File: src/rtl/signed_value_counter_pkg.sv
// Shared types and constants for signed_value_counter: repeat-FSM state,
// value range limits and a small constant helper for counter sizing.
package signed_value_counter_pkg;

  typedef enum logic [1:0] {
    RPT_IDLE   = 2'd0,
    RPT_DELAY  = 2'd1,
    RPT_REPEAT = 2'd2
  } rpt_state_t;

  localparam logic signed [7:0] VALUE_MAX = 8'sh7F;  // +127
  localparam logic signed [7:0] VALUE_MIN = 8'sh80;  // -128

  // Larger of two unsigned values, used to size shared counters.
  function automatic int unsigned max_u(input int unsigned a, input int unsigned b);
    return (a > b) ? a : b;
  endfunction

endpackage

File: src/rtl/signed_value_counter_if.sv
// Button inputs and value/changed outputs of signed_value_counter.
// The master side drives the buttons; the slave side is the counter.
interface signed_value_counter_if;

  logic       btn_up;
  logic       btn_down;
  logic       btn_clear;
  logic [7:0] value;
  logic       changed;

  modport master (
    output btn_up, btn_down, btn_clear,
    input  value, changed
  );

  modport slave (
    input  btn_up, btn_down, btn_clear,
    output value, changed
  );

endinterface

File: src/rtl/signed_value_counter_button_debouncer.sv
// button_debouncer: 2-flop synchroniser followed by a stability counter.
// The debounced level follows the synchronised input only after
// DEBOUNCE_CYCLES consecutive samples at the new level; any sample back
// at the current level restarts the count.
module button_debouncer #(
  parameter int unsigned DEBOUNCE_CYCLES = 1000000
) (
  input  logic clk_100MHz,
  input  logic reset,
  input  logic btn,
  output logic level
);

  localparam int unsigned CNT_W = $clog2(DEBOUNCE_CYCLES + 1);

  logic [1:0]       sync_q;
  logic [CNT_W-1:0] cnt_q;

  // Two-stage synchroniser for the raw asynchronous button.
  always_ff @(posedge clk_100MHz or posedge reset) begin
    if (reset) sync_q <= 2'b00;
    else       sync_q <= {sync_q[0], btn};
  end

  // Count consecutive samples differing from the accepted level.
  always_ff @(posedge clk_100MHz or posedge reset) begin
    if (reset) begin
      cnt_q <= '0;
      level <= 1'b0;
    end else if (sync_q[1] == level) begin
      cnt_q <= '0;
    end else if (cnt_q == CNT_W'(DEBOUNCE_CYCLES - 1)) begin
      cnt_q <= '0;
      level <= sync_q[1];
    end else begin
      cnt_q <= cnt_q + 1'b1;
    end
  end

endmodule

File: src/rtl/signed_value_counter_repeat.sv
// Auto-repeat FSM for one button direction (IDLE -> DELAY -> REPEAT).
// Compiled only when SIGNED_VALUE_COUNTER_AUTO_REPEAT_EN is defined.
`ifdef SIGNED_VALUE_COUNTER_AUTO_REPEAT_EN
module signed_value_counter_repeat
  import signed_value_counter_pkg::*;
#(
  parameter int unsigned REPEAT_DELAY  = 50000000,
  parameter int unsigned REPEAT_PERIOD = 10000000
) (
  input  logic clk_100MHz,
  input  logic reset,
  input  logic held,     // debounced level of this direction
  input  logic rise,     // debounced rising edge of this direction
  input  logic inhibit,  // both directions held: no stepping
  output logic step_c
);

  localparam int unsigned CNT_W = $clog2(max_u(REPEAT_DELAY, REPEAT_PERIOD) + 1);

  rpt_state_t       state_q, state_d;
  logic [CNT_W-1:0] cnt_q, cnt_d;

  // State and hold-time counter registers.
  always_ff @(posedge clk_100MHz or posedge reset) begin
    if (reset) begin
      state_q <= RPT_IDLE;
      cnt_q   <= '0;
    end else begin
      state_q <= state_d;
      cnt_q   <= cnt_d;
    end
  end

  // Next state, counter and step strobe.
  always_comb begin
    state_d = state_q;
    cnt_d   = cnt_q;
    step_c  = 1'b0;
    if (!held || inhibit) begin
      state_d = RPT_IDLE;
      cnt_d   = '0;
    end else begin
      case (state_q)
        RPT_IDLE: begin
          if (rise) begin
            step_c  = 1'b1;
            state_d = RPT_DELAY;
            cnt_d   = '0;
          end
        end
        RPT_DELAY: begin
          if (cnt_q == CNT_W'(REPEAT_DELAY - 1)) begin
            step_c  = 1'b1;
            state_d = RPT_REPEAT;
            cnt_d   = '0;
          end else begin
            cnt_d = cnt_q + 1'b1;
          end
        end
        RPT_REPEAT: begin
          if (cnt_q == CNT_W'(REPEAT_PERIOD - 1)) begin
            step_c = 1'b1;
            cnt_d  = '0;
          end else begin
            cnt_d = cnt_q + 1'b1;
          end
        end
        default: begin
          state_d = RPT_IDLE;
          cnt_d   = '0;
        end
      endcase
    end
  end

endmodule
`endif

File: src/rtl/signed_value_counter.sv
// signed_value_counter: 8-bit two's-complement up/down/clear counter driven
// by three debounced push buttons, with optional hold-to-repeat stepping.
// Build option: define SIGNED_VALUE_COUNTER_AUTO_REPEAT_EN to include the
// auto-repeat FSMs; without it every press yields exactly one step.
module signed_value_counter
  import signed_value_counter_pkg::*;
#(
  parameter int unsigned DEBOUNCE_CYCLES = 1000000,
  parameter int unsigned REPEAT_DELAY    = 50000000,
  parameter int unsigned REPEAT_PERIOD   = 10000000,
  parameter int unsigned WRAP            = 0
) (
  input  logic                  clk_100MHz,
  input  logic                  reset,
  signed_value_counter_if.slave bus
);

  logic              up_lvl, down_lvl, clr_lvl;
  logic [2:0]        prev_q;
  logic              up_rise, down_rise, clr_rise, both;
  logic              step_up_c, step_dn_c;
  logic signed [7:0] value_q, value_d;
  logic              changed_q, changed_d;

  button_debouncer #(.DEBOUNCE_CYCLES(DEBOUNCE_CYCLES)) u_db_up (
    .clk_100MHz(clk_100MHz), .reset(reset), .btn(bus.btn_up),    .level(up_lvl)
  );
  button_debouncer #(.DEBOUNCE_CYCLES(DEBOUNCE_CYCLES)) u_db_down (
    .clk_100MHz(clk_100MHz), .reset(reset), .btn(bus.btn_down),  .level(down_lvl)
  );
  button_debouncer #(.DEBOUNCE_CYCLES(DEBOUNCE_CYCLES)) u_db_clear (
    .clk_100MHz(clk_100MHz), .reset(reset), .btn(bus.btn_clear), .level(clr_lvl)
  );

  // Previous debounced levels for rising-edge detection.
  always_ff @(posedge clk_100MHz or posedge reset) begin
    if (reset) prev_q <= 3'b000;
    else       prev_q <= {clr_lvl, down_lvl, up_lvl};
  end

  assign up_rise   = up_lvl   & ~prev_q[0];
  assign down_rise = down_lvl & ~prev_q[1];
  assign clr_rise  = clr_lvl  & ~prev_q[2];
  assign both      = up_lvl & down_lvl;

`ifdef SIGNED_VALUE_COUNTER_AUTO_REPEAT_EN
  signed_value_counter_repeat #(
    .REPEAT_DELAY(REPEAT_DELAY), .REPEAT_PERIOD(REPEAT_PERIOD)
  ) u_rpt_up (
    .clk_100MHz(clk_100MHz), .reset(reset), .held(up_lvl), .rise(up_rise),
    .inhibit(both), .step_c(step_up_c)
  );
  signed_value_counter_repeat #(
    .REPEAT_DELAY(REPEAT_DELAY), .REPEAT_PERIOD(REPEAT_PERIOD)
  ) u_rpt_down (
    .clk_100MHz(clk_100MHz), .reset(reset), .held(down_lvl), .rise(down_rise),
    .inhibit(both), .step_c(step_dn_c)
  );
`else
  assign step_up_c = up_rise   & ~both;
  assign step_dn_c = down_rise & ~both;
`endif

  // Next value: clear wins, then a single step with saturate or wrap.
  always_comb begin
    value_d   = value_q;
    changed_d = 1'b0;
    if (clr_rise) begin
      value_d   = 8'sd0;
      changed_d = (value_q != 8'sd0);
    end else if (step_up_c) begin
      if (!((value_q == VALUE_MAX) && (WRAP == 0))) begin
        value_d   = value_q + 8'sd1;
        changed_d = 1'b1;
      end
    end else if (step_dn_c) begin
      if (!((value_q == VALUE_MIN) && (WRAP == 0))) begin
        value_d   = value_q - 8'sd1;
        changed_d = 1'b1;
      end
    end
  end

  // Value and change-pulse registers.
  always_ff @(posedge clk_100MHz or posedge reset) begin
    if (reset) begin
      value_q   <= 8'sd0;
      changed_q <= 1'b0;
    end else begin
      value_q   <= value_d;
      changed_q <= changed_d;
    end
  end

  assign bus.value   = value_q;
  assign bus.changed = changed_q;

endmodule
File: src/flat_wrapper.sv
// flat-port wrapper written by rule: the top's interface ports become plain ports
module signed_value_counter_flat import signed_value_counter_pkg::*;
#(
  parameter int unsigned DEBOUNCE_CYCLES = 1000000,
  parameter int unsigned REPEAT_DELAY    = 50000000,
  parameter int unsigned REPEAT_PERIOD   = 10000000,
  parameter int unsigned WRAP            = 0
)
  (clk_100MHz, reset, bus_btn_up, bus_btn_down, bus_btn_clear, bus_value, bus_changed);
  signed_value_counter_if bus_i ();
  input  logic clk_100MHz;
  input  logic reset;
  input wire logic [$bits(bus_i.btn_up)-1:0] bus_btn_up;
  input wire logic [$bits(bus_i.btn_down)-1:0] bus_btn_down;
  input wire logic [$bits(bus_i.btn_clear)-1:0] bus_btn_clear;
  output wire logic [$bits(bus_i.value)-1:0] bus_value;
  output wire logic [$bits(bus_i.changed)-1:0] bus_changed;
  assign bus_i.btn_up = bus_btn_up;
  assign bus_i.btn_down = bus_btn_down;
  assign bus_i.btn_clear = bus_btn_clear;
  assign bus_value = bus_i.value;
  assign bus_changed = bus_i.changed;
  signed_value_counter #(.DEBOUNCE_CYCLES(DEBOUNCE_CYCLES), .REPEAT_DELAY(REPEAT_DELAY), .REPEAT_PERIOD(REPEAT_PERIOD), .WRAP(WRAP)) u_core (.clk_100MHz(clk_100MHz), .reset(reset), .bus(bus_i));
endmodule
File: config.mk
export PLATFORM = asap7
export DESIGN_NAME = signed_value_counter_flat
export DESIGN_NICKNAME = d
export VERILOG_FILES = /design/src/rtl/signed_value_counter_pkg.sv /design/src/rtl/signed_value_counter_if.sv /design/src/rtl/signed_value_counter_button_debouncer.sv /design/src/rtl/signed_value_counter_repeat.sv /design/src/rtl/signed_value_counter.sv /design/src/flat_wrapper.sv
export SDC_FILE = /design/constraint.sdc
export NUM_CORES = 1
export LEC_CHECK = 0
export ABC_AREA = 1
export BUFFER_PORTS_ARGS = -buffer_cell BUFx3_ASAP7_75t_R
export CORE_ASPECT_RATIO = 1.75
export CORE_UTILIZATION = 56
export CORNER = BC
export CTS_CLUSTER_DIAMETER = 40
export CTS_CLUSTER_SIZE = 30
export DETAILED_ROUTE_END_ITERATION = 8
export GPL_TIMING_DRIVEN = 0
export PLACE_DENSITY = 0.78
export RECOVER_POWER = 50
export SLEW_MARGIN = 20
export SYNTH_ARGS = -nofsm -noshare
export SYNTH_HDL_FRONTEND = slang
export SYNTH_SLANG_ARGS = --single-unit
export TNS_END_PERCENT = 100
File: constraint.sdc
# times in ps, capacitances in fF
create_clock -name clk_100MHz -period 210 [get_ports clk_100MHz]
set_input_delay 10.5 -clock clk_100MHz [delete_from_list [all_inputs] [get_ports clk_100MHz]]
set_output_delay 10.5 -clock clk_100MHz [all_outputs]
set_load 1 [all_outputs]
==> metrics.csv, run 1 <==
metric;value;unit
Final nets;614;
cts bufs inserted;9;
Pleak;37.16;nW
Syn Area/Cell;0.1392;sq um
Clock Tree Root;BUFx4;
Pwr Density;10310;nW/um^2
clock transition at the registers of the reported paths;17;ps
post-synthesis sequential area ratio;45.96;%
largest net degree at the start of global routing;31;
PortBufs;13;
Setup Skew;3.179;ps
global-route usage over all layers;8.326;%
Critical Path Start;u_core.u_db_up.cnt_q[0];
CP Launch Type;register;
DRC violations left;0;
IR Drop Worst-Case VDD;0.003374;V
hold path start;bus_btn_down;
HPWL Detailed;808.2;microns
drt wl/cell;1.466;microns
vias in the first global route;4210;
MaxCap Viol Count;0;
fmax;4.844;GHz
reg2reg setup slack;4;ps
Die H;16.45;microns
# rows;53;
Hold Path Class;in -> reg;
Yosys reg bits;81;
min Tclk post-route;206.5;ps
kind of critical path;reg -> reg;
main area contributors after synthesis;DFFASRHQNx1 46%, NAND2x1 7.3%, NOR2x1 6.5%;
worst-margin pin slew;177.9;ps
clk buf depth;2;
largest area contributor in the netlist;DFFASRHQNx1;
diodes inserted;0;
vias per inst;5.858;
Post-Synthesis Cells;480;
Critical Path Max Stage Delay;53;ps
final worst path period share;98.31;%
final hold vios;0;
Top cell by count, worst path;NOR2x2;
CP required;246;ps
RSZ-0062 raised after global routing;true;
# IOs;14;
share of cells above drive strength 1;20.07;%
Netlist cell types;31;
clock sinks;81;
Initial DRT Pass Iterations;3;
H-tree depth;3;
via count;4212;
CP Capture Type;register;
area grow syn2layout;17.09;%
synthesized area;66.81;sq um
fin. max-slew vios;0;
Antenna Nets Post-Route;0;
max_slew headroom;44.40;%
final wirelength;1.054;mm
aggregate global routing overflow;0;
post-layout util;66.60;%
TritonCTS clock tree;built;
Critical R2R Launch;u_core.u_db_up.cnt_q[0];
Finished Cell Area;78.22;sq um
Critical Path AT;242;ps
Initial Util;56.88;%
Setup violations, final;0;
core area;117.5;sq um
Hold Path End;u_core.u_db_down.sync_q[0];
status;completed;
global-route wire length before repair;1.802;mm
chip width;10.26;microns
r2r endpoint;u_core.u_db_up.cnt_q[14];
maximum fanout along the worst path;7;
crit-path cells;NOR2x2 -> NAND2x2 -> NOR2x2 -> NAND2x2 -> NOR2x2 -> AND2x4 -> AOI21x1 -> AND3x2;
Synth top area share;45.96;%
hold path cells;5;
placed cell areas;75.22;sq um
DRT iter0 DRCs;79;
Crit-path slowest cell;DFFASRHQNx1;
warnings from Yosys;1;
Die Area;168.7;sq um
worst r2r path cells;8;
Routability Congestion;0.5857;
Worst-Skew Late Latency;48;ps
==> timing repair <==
action | CTS | global route
endpoints found under the hold margin | 31 | 0
pin swaps | 5 | 9
setup buffers | 3 | 5
hold buffers | 14 | 0
setup endpoints to repair | 7 | 11
resized for setup | 0 | 0
==> cell families after synthesis <==
| group | share of synthesized area, % |
|---|---|
| AOI/OAI and AO/OA | 11.26 |
| xor gates and xnor gates | 3.121 |
| adders and majority gates | 0.3055 |
| buffers and inverters | 6.547 |
| DFF | 45.96 |
| other | 0.06547 |
| and+or+nand+nor | 32.74 |
==> registers in the layout, summed over array words and instances, names as in the netlist <==
| signal | flops |
|---|---|
| u_core.u_db_clear.cnt_q | 20 |
| u_core.u_db_down.cnt_q | 20 |
| u_core.u_db_up.cnt_q | 20 |
| u_core.bus.value | 8 |
| u_core.prev_q | 3 |
| u_core.u_db_clear.sync_q | 2 |
| u_core.u_db_down.sync_q | 2 |
| u_core.u_db_up.sync_q | 2 |
| u_core.bus.changed | 1 |
| u_core.u_db_clear.level | 1 |
| u_core.u_db_down.level | 1 |
| u_core.u_db_up.level | 1 |
==> worst max-delay path by stage <==
stage / end / slack [ps] / depth (start not counted)
after global placement: u_core.bus.value[6] / -10 / 9
after floorplan: u_core.bus.value[6] / 3 / 9
final: u_core.u_db_up.cnt_q[14] / 4 / 8
after CTS: u_core.u_db_up.cnt_q[16] / 0.2 / 8
after detailed placement: u_core.bus.value[6] / -12 / 9
after global routing: u_core.u_db_up.cnt_q[19] / -5 / 9
==> cell usage after synthesis (all sizes together) <==
master     count
OA21          10
XNOR2          5
AND4          13
AOI21         18
NOR3           8
NOR2          55
XOR2           8
BUF            5
AND2          19
TIEHI          1
OAI21         25
INV           87
AO21          15
FA             1
OR4            7
AND3          48
OR2            2
AOI211         1
NAND3          9
DFFASRHQN     81
NAND2         62
==> area by class of cell <==
class / count / area, sq um
Sequential cell: 81 / 30.71
Tie cell: 81 / 3.543
Fill cell: 604 / 39.23
Clock inverter: 1 / 0.07290
Multi-Input combinational cell: 306 / 31.68
Tap cell: 106 / 3.091
Inverter: 87 / 3.849
Timing Repair Buffer: 37 / 2.945
Clock buffer: 15 / 1.779
Buffer: 5 / 0.5540
==> cell usage in the layout, fill, tap and decap left out, types with 11 or more instances in the layout <==
cell          n
NOR2x1       50
INVx1        84
BUFx2        23
AND3x1       44
TIEHIx1      81
OAI21x1      25
AOI21x1      18
AND2x2       18
BUFx3        20
AND4x1       11
DFFASRHQNx1  81
NAND2x1      56
AO21x1       15
==> layer usage <==
metal	GRT usage, %	vias up	share of wire, %	wire length, microns
M7	0	-	0	0
M6	0	0	0	0
M5	1.895	0	1.7	18
M4	2.418	22	4.9	52
M3	20.24	124	61	645
M2	15.35	2368	32	337
M1	-	1698	-	-
==> worst max-delay path: cells and delay by family, from the launching register on <==
family,cells,cell delay [ps]
AO/OA/AOI/OAI,1,23
flip-flops,1,53
AND/OR/NAND/NOR,7,115
==> power breakdown <==
| part | switching (mW) | leakage (nW) | internal, mW |
|---|---|---|---|
| sequential | 0.00592 | 8.23 | 0.338 |
| combinational | 0.0441 | 27.5 | 0.0176 |
| clock | 0.192 | 1.47 | 0.208 |
==> through the flow <==
| stage | std cells | power [mW] | hold WS (ps) | setup TNS (ps) | setup WS, ps |
|---|---|---|---|---|---|
| final | 719 | 0.8063 | 7.927 | 0 | 3.547 |
| after global routing | 719 | 0.8330 | 5.260 | -17.40 | -4.637 |
| after CTS | 714 | 0.8146 | 5.109 | 0 | 0.1855 |
| after detailed placement | 681 | 0.4134 | 10.74 | -30.69 | -11.92 |
| after global placement | 679 | 0.4077 | 10.67 | -20.86 | -10.18 |
| after floorplan | 560 | 0.4008 | 0.5282 | 0 | 2.561 |
No activity file was read; power rests on OpenSTA's default activity.
==> run 2, diff against run 1 <==
--- a/config.mk
+++ b/config.mk
@@ -8,6 +8,7 @@
 export ABC_AREA = 1
 export BUFFER_PORTS_ARGS = -buffer_cell BUFx3_ASAP7_75t_R
 export CORE_ASPECT_RATIO = 1.75
+export CORE_MARGIN = 2.5
 export CORE_UTILIZATION = 56
 export CORNER = BC
 export CTS_CLUSTER_DIAMETER = 40
==> constraint.sdc (replaced) <==
# times in ps, capacitances in fF
create_clock -name clk_100MHz -period 210 [get_ports clk_100MHz]
set_input_delay 31.5 -clock clk_100MHz [delete_from_list [all_inputs] [get_ports clk_100MHz]]
set_output_delay 31.5 -clock clk_100MHz [all_outputs]
set_load 1 [all_outputs]
==> metrics.csv, run 2 (synthesis gave the netlist of run 1 again) <==
metric;value;unit
Initial Util;57.97;%
CP bufs+invs;1;
Final Power;804.8;uW
largest net degree at the start of global routing;33;
post-cts sizing count;0;
Critical Path AT;239;ps
Worst Setup EP;u_core.u_db_up.cnt_q[9];
via count;4255;
non-filler instance count after layout;720;
Top cell by count, worst path;NOR2x2;
Die Area;257.8;sq um
Die H;19.45;microns
switching portion of total power;29.98;%
drt wl/cell;1.457;microns
clk buf depth;2;
# rows;52;
CP Capture Type;register;
# IOs;14;
Pleak;38.30;nW
final worst path period share;97.53;%
Setup Skew;3.252;ps
global-route usage over all layers;5.119;%
vias in the first global route;4247;
final wirelength;1.049;mm
r2r endpoint;u_core.u_db_up.cnt_q[9];
core area;115.2;sq um
cts bufs inserted;9;
Pwr Density;10220;nW/um^2
global-route wire length before repair;1.832;mm
maximum fanout along the worst path;5;
Setup violations, final;0;
post-layout util;68.32;%
fmax;4.883;GHz
diodes inserted;0;
fin. max-slew vios;0;
Final nets;618;
share of cells above drive strength 1;20.45;%
Worst path top cell family by delay;simple AND/OR/NAND/NOR gates;
Critical R2R Launch;u_core.u_db_up.cnt_q[0];
Antenna Nets Post-Route;0;
Routability Congestion;0.5519;
biggest regs;u_core.u_db_clear.cnt_q: 20 flops, u_core.u_db_down.cnt_q: 20 flops, u_core.u_db_up.cnt_q: 20 flops;
worst r2r path cells;9;
final hold vios;0;
Pint;563.5;uW
final hold slack;5.231;ps
commonest non-fill, non-tap cell in the layout;INVx1;
worst-margin pin slew;195.7;ps
Sequential Power Share;42.8;%
kind of critical path;reg -> reg;
Critical Path Start;u_core.u_db_up.cnt_q[0];
commonest cells after routing, fill and taps aside;84 x INVx1, 81 x DFFASRHQNx1, 81 x TIEHIx1;
status;completed;
HPWL Detailed;785.5;microns
Initial DRT Pass Iterations;3;
IR Drop Worst-Case VDD;0.005247;V
min Tclk post-route;204.8;ps
TNS Setup;0;ps
max_slew headroom;38.83;%
DRC violations left;0;
CP required;244;ps
placed insts;679;
Critical Path Max Stage Delay;50;ps
PortBufs;13;
MaxCap Viol Count;0;
Clock power frac;49.5;%
Comb power frac;7.7;%
CP Launch Type;register;
Worst path depth;9;
H-tree depth;3;
chip width;13.26;microns
vias per inst;5.910;
sw power;241.3;uW
DRT iter0 DRCs;118;
Hold Path Class;in -> reg;
Worst-Skew Late Latency;47;ps
clock transition at the registers of the reported paths;18;ps
aggregate global routing overflow;0;
TritonCTS clock tree;built;
Clock Tree Root;BUFx4;
reg2reg setup slack;5;ps
clock sinks;81;
Crit-path slowest cell;DFFASRHQNx1;
crit-path cells;NOR2x2 -> NAND2x2 -> NOR2x2 -> NAND2x2 -> NOR2x2 -> AND2x4 -> AOI21x1 -> BUFx6f -> AND3x2;
area grow syn2layout;17.85;%
[run 2: cell types whose count changed in the layout (fill, tap and decap cells not counted), sizes merged]
cell and delta:
BUF +3
[run 2: worst register-to-register path: cells and delay by family, from the launching register on]
| kind | cells | stage delay, ps |
|---|---|---|
| AO/OA/AOI/OAI | 1 | 14 |
| AND/OR/NAND/NOR | 7 | 110 |
| flip-flops | 1 | 50 |
| buffers and inverters | 1 | 18 |
[run 2: timing repair]
item / 4_1_cts / 5_1_grt
endpoints found under the hold margin: 3 / 0
setup buffers: 7 / 13
pin swaps: 3 / 5
hold buffers: 6 / 0
setup endpoints to repair: 8 / 9
[run 2: final cells by class]
type	instances	area [sq um]
fill	602	36.51
multi-input combinational	306	31.68
sequential	81	30.71
inverter	87	3.849
tie	81	3.543
timing repair buffer	41	3.528
tap	104	3.033
clock buffer	14	1.750
buffer	5	0.5540
clock inverter	1	0.08748
[run 2: how the worst min path moves through the flow]
| stage | from | end | cells after the start |
|---|---|---|---|
| global placement | u_core.u_db_clear.sync_q[0] | u_core.u_db_clear.sync_q[1] | 1 |
| detailed placement | u_core.u_db_clear.sync_q[0] | u_core.u_db_clear.sync_q[1] | 1 |
| finish | bus_btn_clear | u_core.u_db_clear.sync_q[0] | 3 |
| global route | bus_btn_clear | u_core.u_db_clear.sync_q[0] | 3 |
| floorplan | bus_btn_clear | u_core.u_db_clear.sync_q[0] | 0 |
| CTS | bus_btn_clear | u_core.u_db_clear.sync_q[0] | 3 |
[run 2: power groups by stage]
stage	logic [mW]	registers (mW)	clock network (mW)
final	0.0622	0.344	0.398
after floorplan	0.0464	0.354	0
after detailed placement	0.0591	0.355	0
after global routing	0.0669	0.344	0.422
after global placement	0.0530	0.355	0
after CTS	0.0640	0.344	0.406
[run 2: through the flow]
stage | cell area (sq um) | setup WS (ps)
6_report | 78.73 | 5.194
5_1_grt | 78.73 | -1.248
4_1_cts | 78.11 | -1.229
3_5_place_dp | 75.16 | -11.05
3_3_place_gp | 74.50 | -15.99
2_1_floorplan | 70.33 | 2.561
[run 2: per-layer routing]
| layer | global-route usage (%) | vias to the layer above | wire, microns |
|---|---|---|---|
| M7 | 0 | - | 0 |
| M6 | 0 | 0 | 0 |
| M5 | 1.324 | 0 | 20 |
| M4 | 1.356 | 24 | 63 |
| M3 | 12.21 | 157 | 617 |
| M2 | 9.545 | 2369 | 349 |
| M1 | - | 1705 | - |
==> run 3, diff against run 2 <==
--- a/config.mk
+++ b/config.mk
@@ -16,7 +16,7 @@
 export DETAILED_ROUTE_END_ITERATION = 8
 export GPL_TIMING_DRIVEN = 0
 export PLACE_DENSITY = 0.78
-export RECOVER_POWER = 50
+export RECOVER_POWER = 100
 export SLEW_MARGIN = 20
 export SYNTH_ARGS = -nofsm -noshare
 export SYNTH_HDL_FRONTEND = slang
==> metrics.csv, run 3 (synthesis gave the netlist of run 1 again) <==
metric;value;unit
CP Launch Type;register;
Finished Cell Area;78.51;sq um
non-filler instance count after layout;720;
Routability Congestion;0.5519;
biggest regs;u_core.u_db_clear.cnt_q: 20 flops, u_core.u_db_down.cnt_q: 20 flops, u_core.u_db_up.cnt_q: 20 flops;
commonest cells after routing, fill and taps aside;85 x INVx1, 81 x DFFASRHQNx1, 81 x TIEHIx1;
Die Area;257.8;sq um
Setup violations, final;0;
commonest non-fill, non-tap cell in the layout;INVx1;
status;completed;
post-layout util;68.13;%
placed insts;679;
final wirelength;1.052;mm
M4 Wirelength;60;microns
vias per inst;5.911;
H-tree depth;3;
Hold Path Class;in -> reg;
CP required;244;ps
Setup Skew;3.255;ps
Worst Slack Setup Final;5.541;ps
clock sinks;81;
fillers;612;
Die H;19.45;microns
Initial DRT Pass Iterations;3;
final hold vios;0;
via count;4256;
CP Capture Type;register;
Initial Util;57.97;%
vias in the first global route;4247;
min Tclk post-route;204.5;ps
Clock Tree Root;BUFx4;
drt wl/cell;1.461;microns
# IOs;14;
core area;115.2;sq um
Pwr Density;10250;nW/um^2
# rows;52;
DRC violations left;0;
fin. max-slew vios;0;
IR Drop Worst-Case VDD;0.005247;V
clock transition at the registers of the reported paths;18;ps
HPWL Detailed;785.5;microns
DR WL M3;620;microns
MaxCap Viol Count;0;
PortBufs;13;
fmax;4.891;GHz
placed cell areas;75.16;sq um
Worst-Skew Late Latency;47;ps
worst-margin pin slew;196.3;ps
chip width;13.26;microns
kind of critical path;reg -> reg;
diodes inserted;0;
final worst path period share;97.36;%
DRT iter0 DRCs;126;
final hold slack;5.231;ps
pre-CTS WS;-11.05;ps
aggregate global routing overflow;0;
area grow syn2layout;17.52;%
post-cts sizing count;0;
TritonCTS clock tree;built;
cts bufs inserted;9;
Antenna Nets Post-Route;0;
largest net degree at the start of global routing;33;
max_slew headroom;38.65;%
maximum fanout along the worst path;5;
share of cells above drive strength 1;20.29;%
Critical Path AT;238;ps
Final nets;618;
Pleak;37.73;nW
global-route usage over all layers;5.119;%
global-route wire length before repair;1.832;mm
DRT M2 WL;351;microns
clk buf depth;2;
[run 3: layer usage]
metal  vias to the layer above  track usage (%)  share of wire (%)
M7                           -                0                  0
M5                           0            1.324                1.8
M6                           0                0                  0
M3                         145            12.21                 59
M2                        2380            9.545                 33
M1                        1705                -                  -
M4                          26            1.356                5.7
[run 3: through the flow]
| stage | total power, mW | TNS [ps] |
|---|---|---|
| CTS | 0.8140 | -1.229 |
| finish | 0.8051 | 0 |
| global route | 0.8326 | -2.158 |
| floorplan | 0.4008 | 0 |
| global placement | 0.4079 | -1086 |
| detailed placement | 0.4138 | -30.33 |
[run 3: worst paths after layout]
check                                                start                           to  slack, ps  cells past startpoint
worst max-delay path               u_core.u_db_up.cnt_q[0]      u_core.u_db_up.cnt_q[9]          6                      9
worst min-delay path                         bus_btn_clear  u_core.u_db_clear.sync_q[0]          5                      3
worst max register to register     u_core.u_db_up.cnt_q[0]      u_core.u_db_up.cnt_q[9]          6                      9
worst min register to register  u_core.u_db_down.sync_q[0]   u_core.u_db_down.sync_q[1]         29                      1
max in group asynchronous                            reset      u_core.u_db_up.cnt_q[9]         78                      3
min in group asynchronous                            reset  u_core.u_db_clear.sync_q[0]         30                      2
[run 3: final cells by class]
type                       instances  area [sq um]  area share (%)
multi-input combinational        306         31.68           40.35
sequential                        81         30.71           39.11
inverter                          87         3.835           4.884
tie                               81         3.543           4.513
timing repair buffer              41         3.412           4.345
tap                              104         3.033           3.863
clock buffer                      14         1.750           2.228
buffer                             5        0.4666          0.5942
clock inverter                     1       0.08748          0.1114
[run 3: worst max-delay path: stages, from the launching register on]
cell and delay [ps]:
DFFASRHQNx1 50, NOR2x2 15, NAND2x2 16, NOR2x2 12
NAND2x2 14, NOR2x2 12, AND2x4 19, AOI21x1 14
BUFx6f 17, AND3x2 20
[run 3: power by group]
group	internal (mW)	leakage [nW]	switching, mW
Combinational	0.0180	28.0	0.0442
Sequential	0.338	8.23	0.00568
Clock	0.207	1.48	0.192
[run 3: repair_timing]
item                       CTS  global route
hold endpoints to repair     3             0
setup buffers                7            13
setup endpoints to repair    8             9
pin swaps                    3             5
cloned                       0             0
hold buffers                 6             0
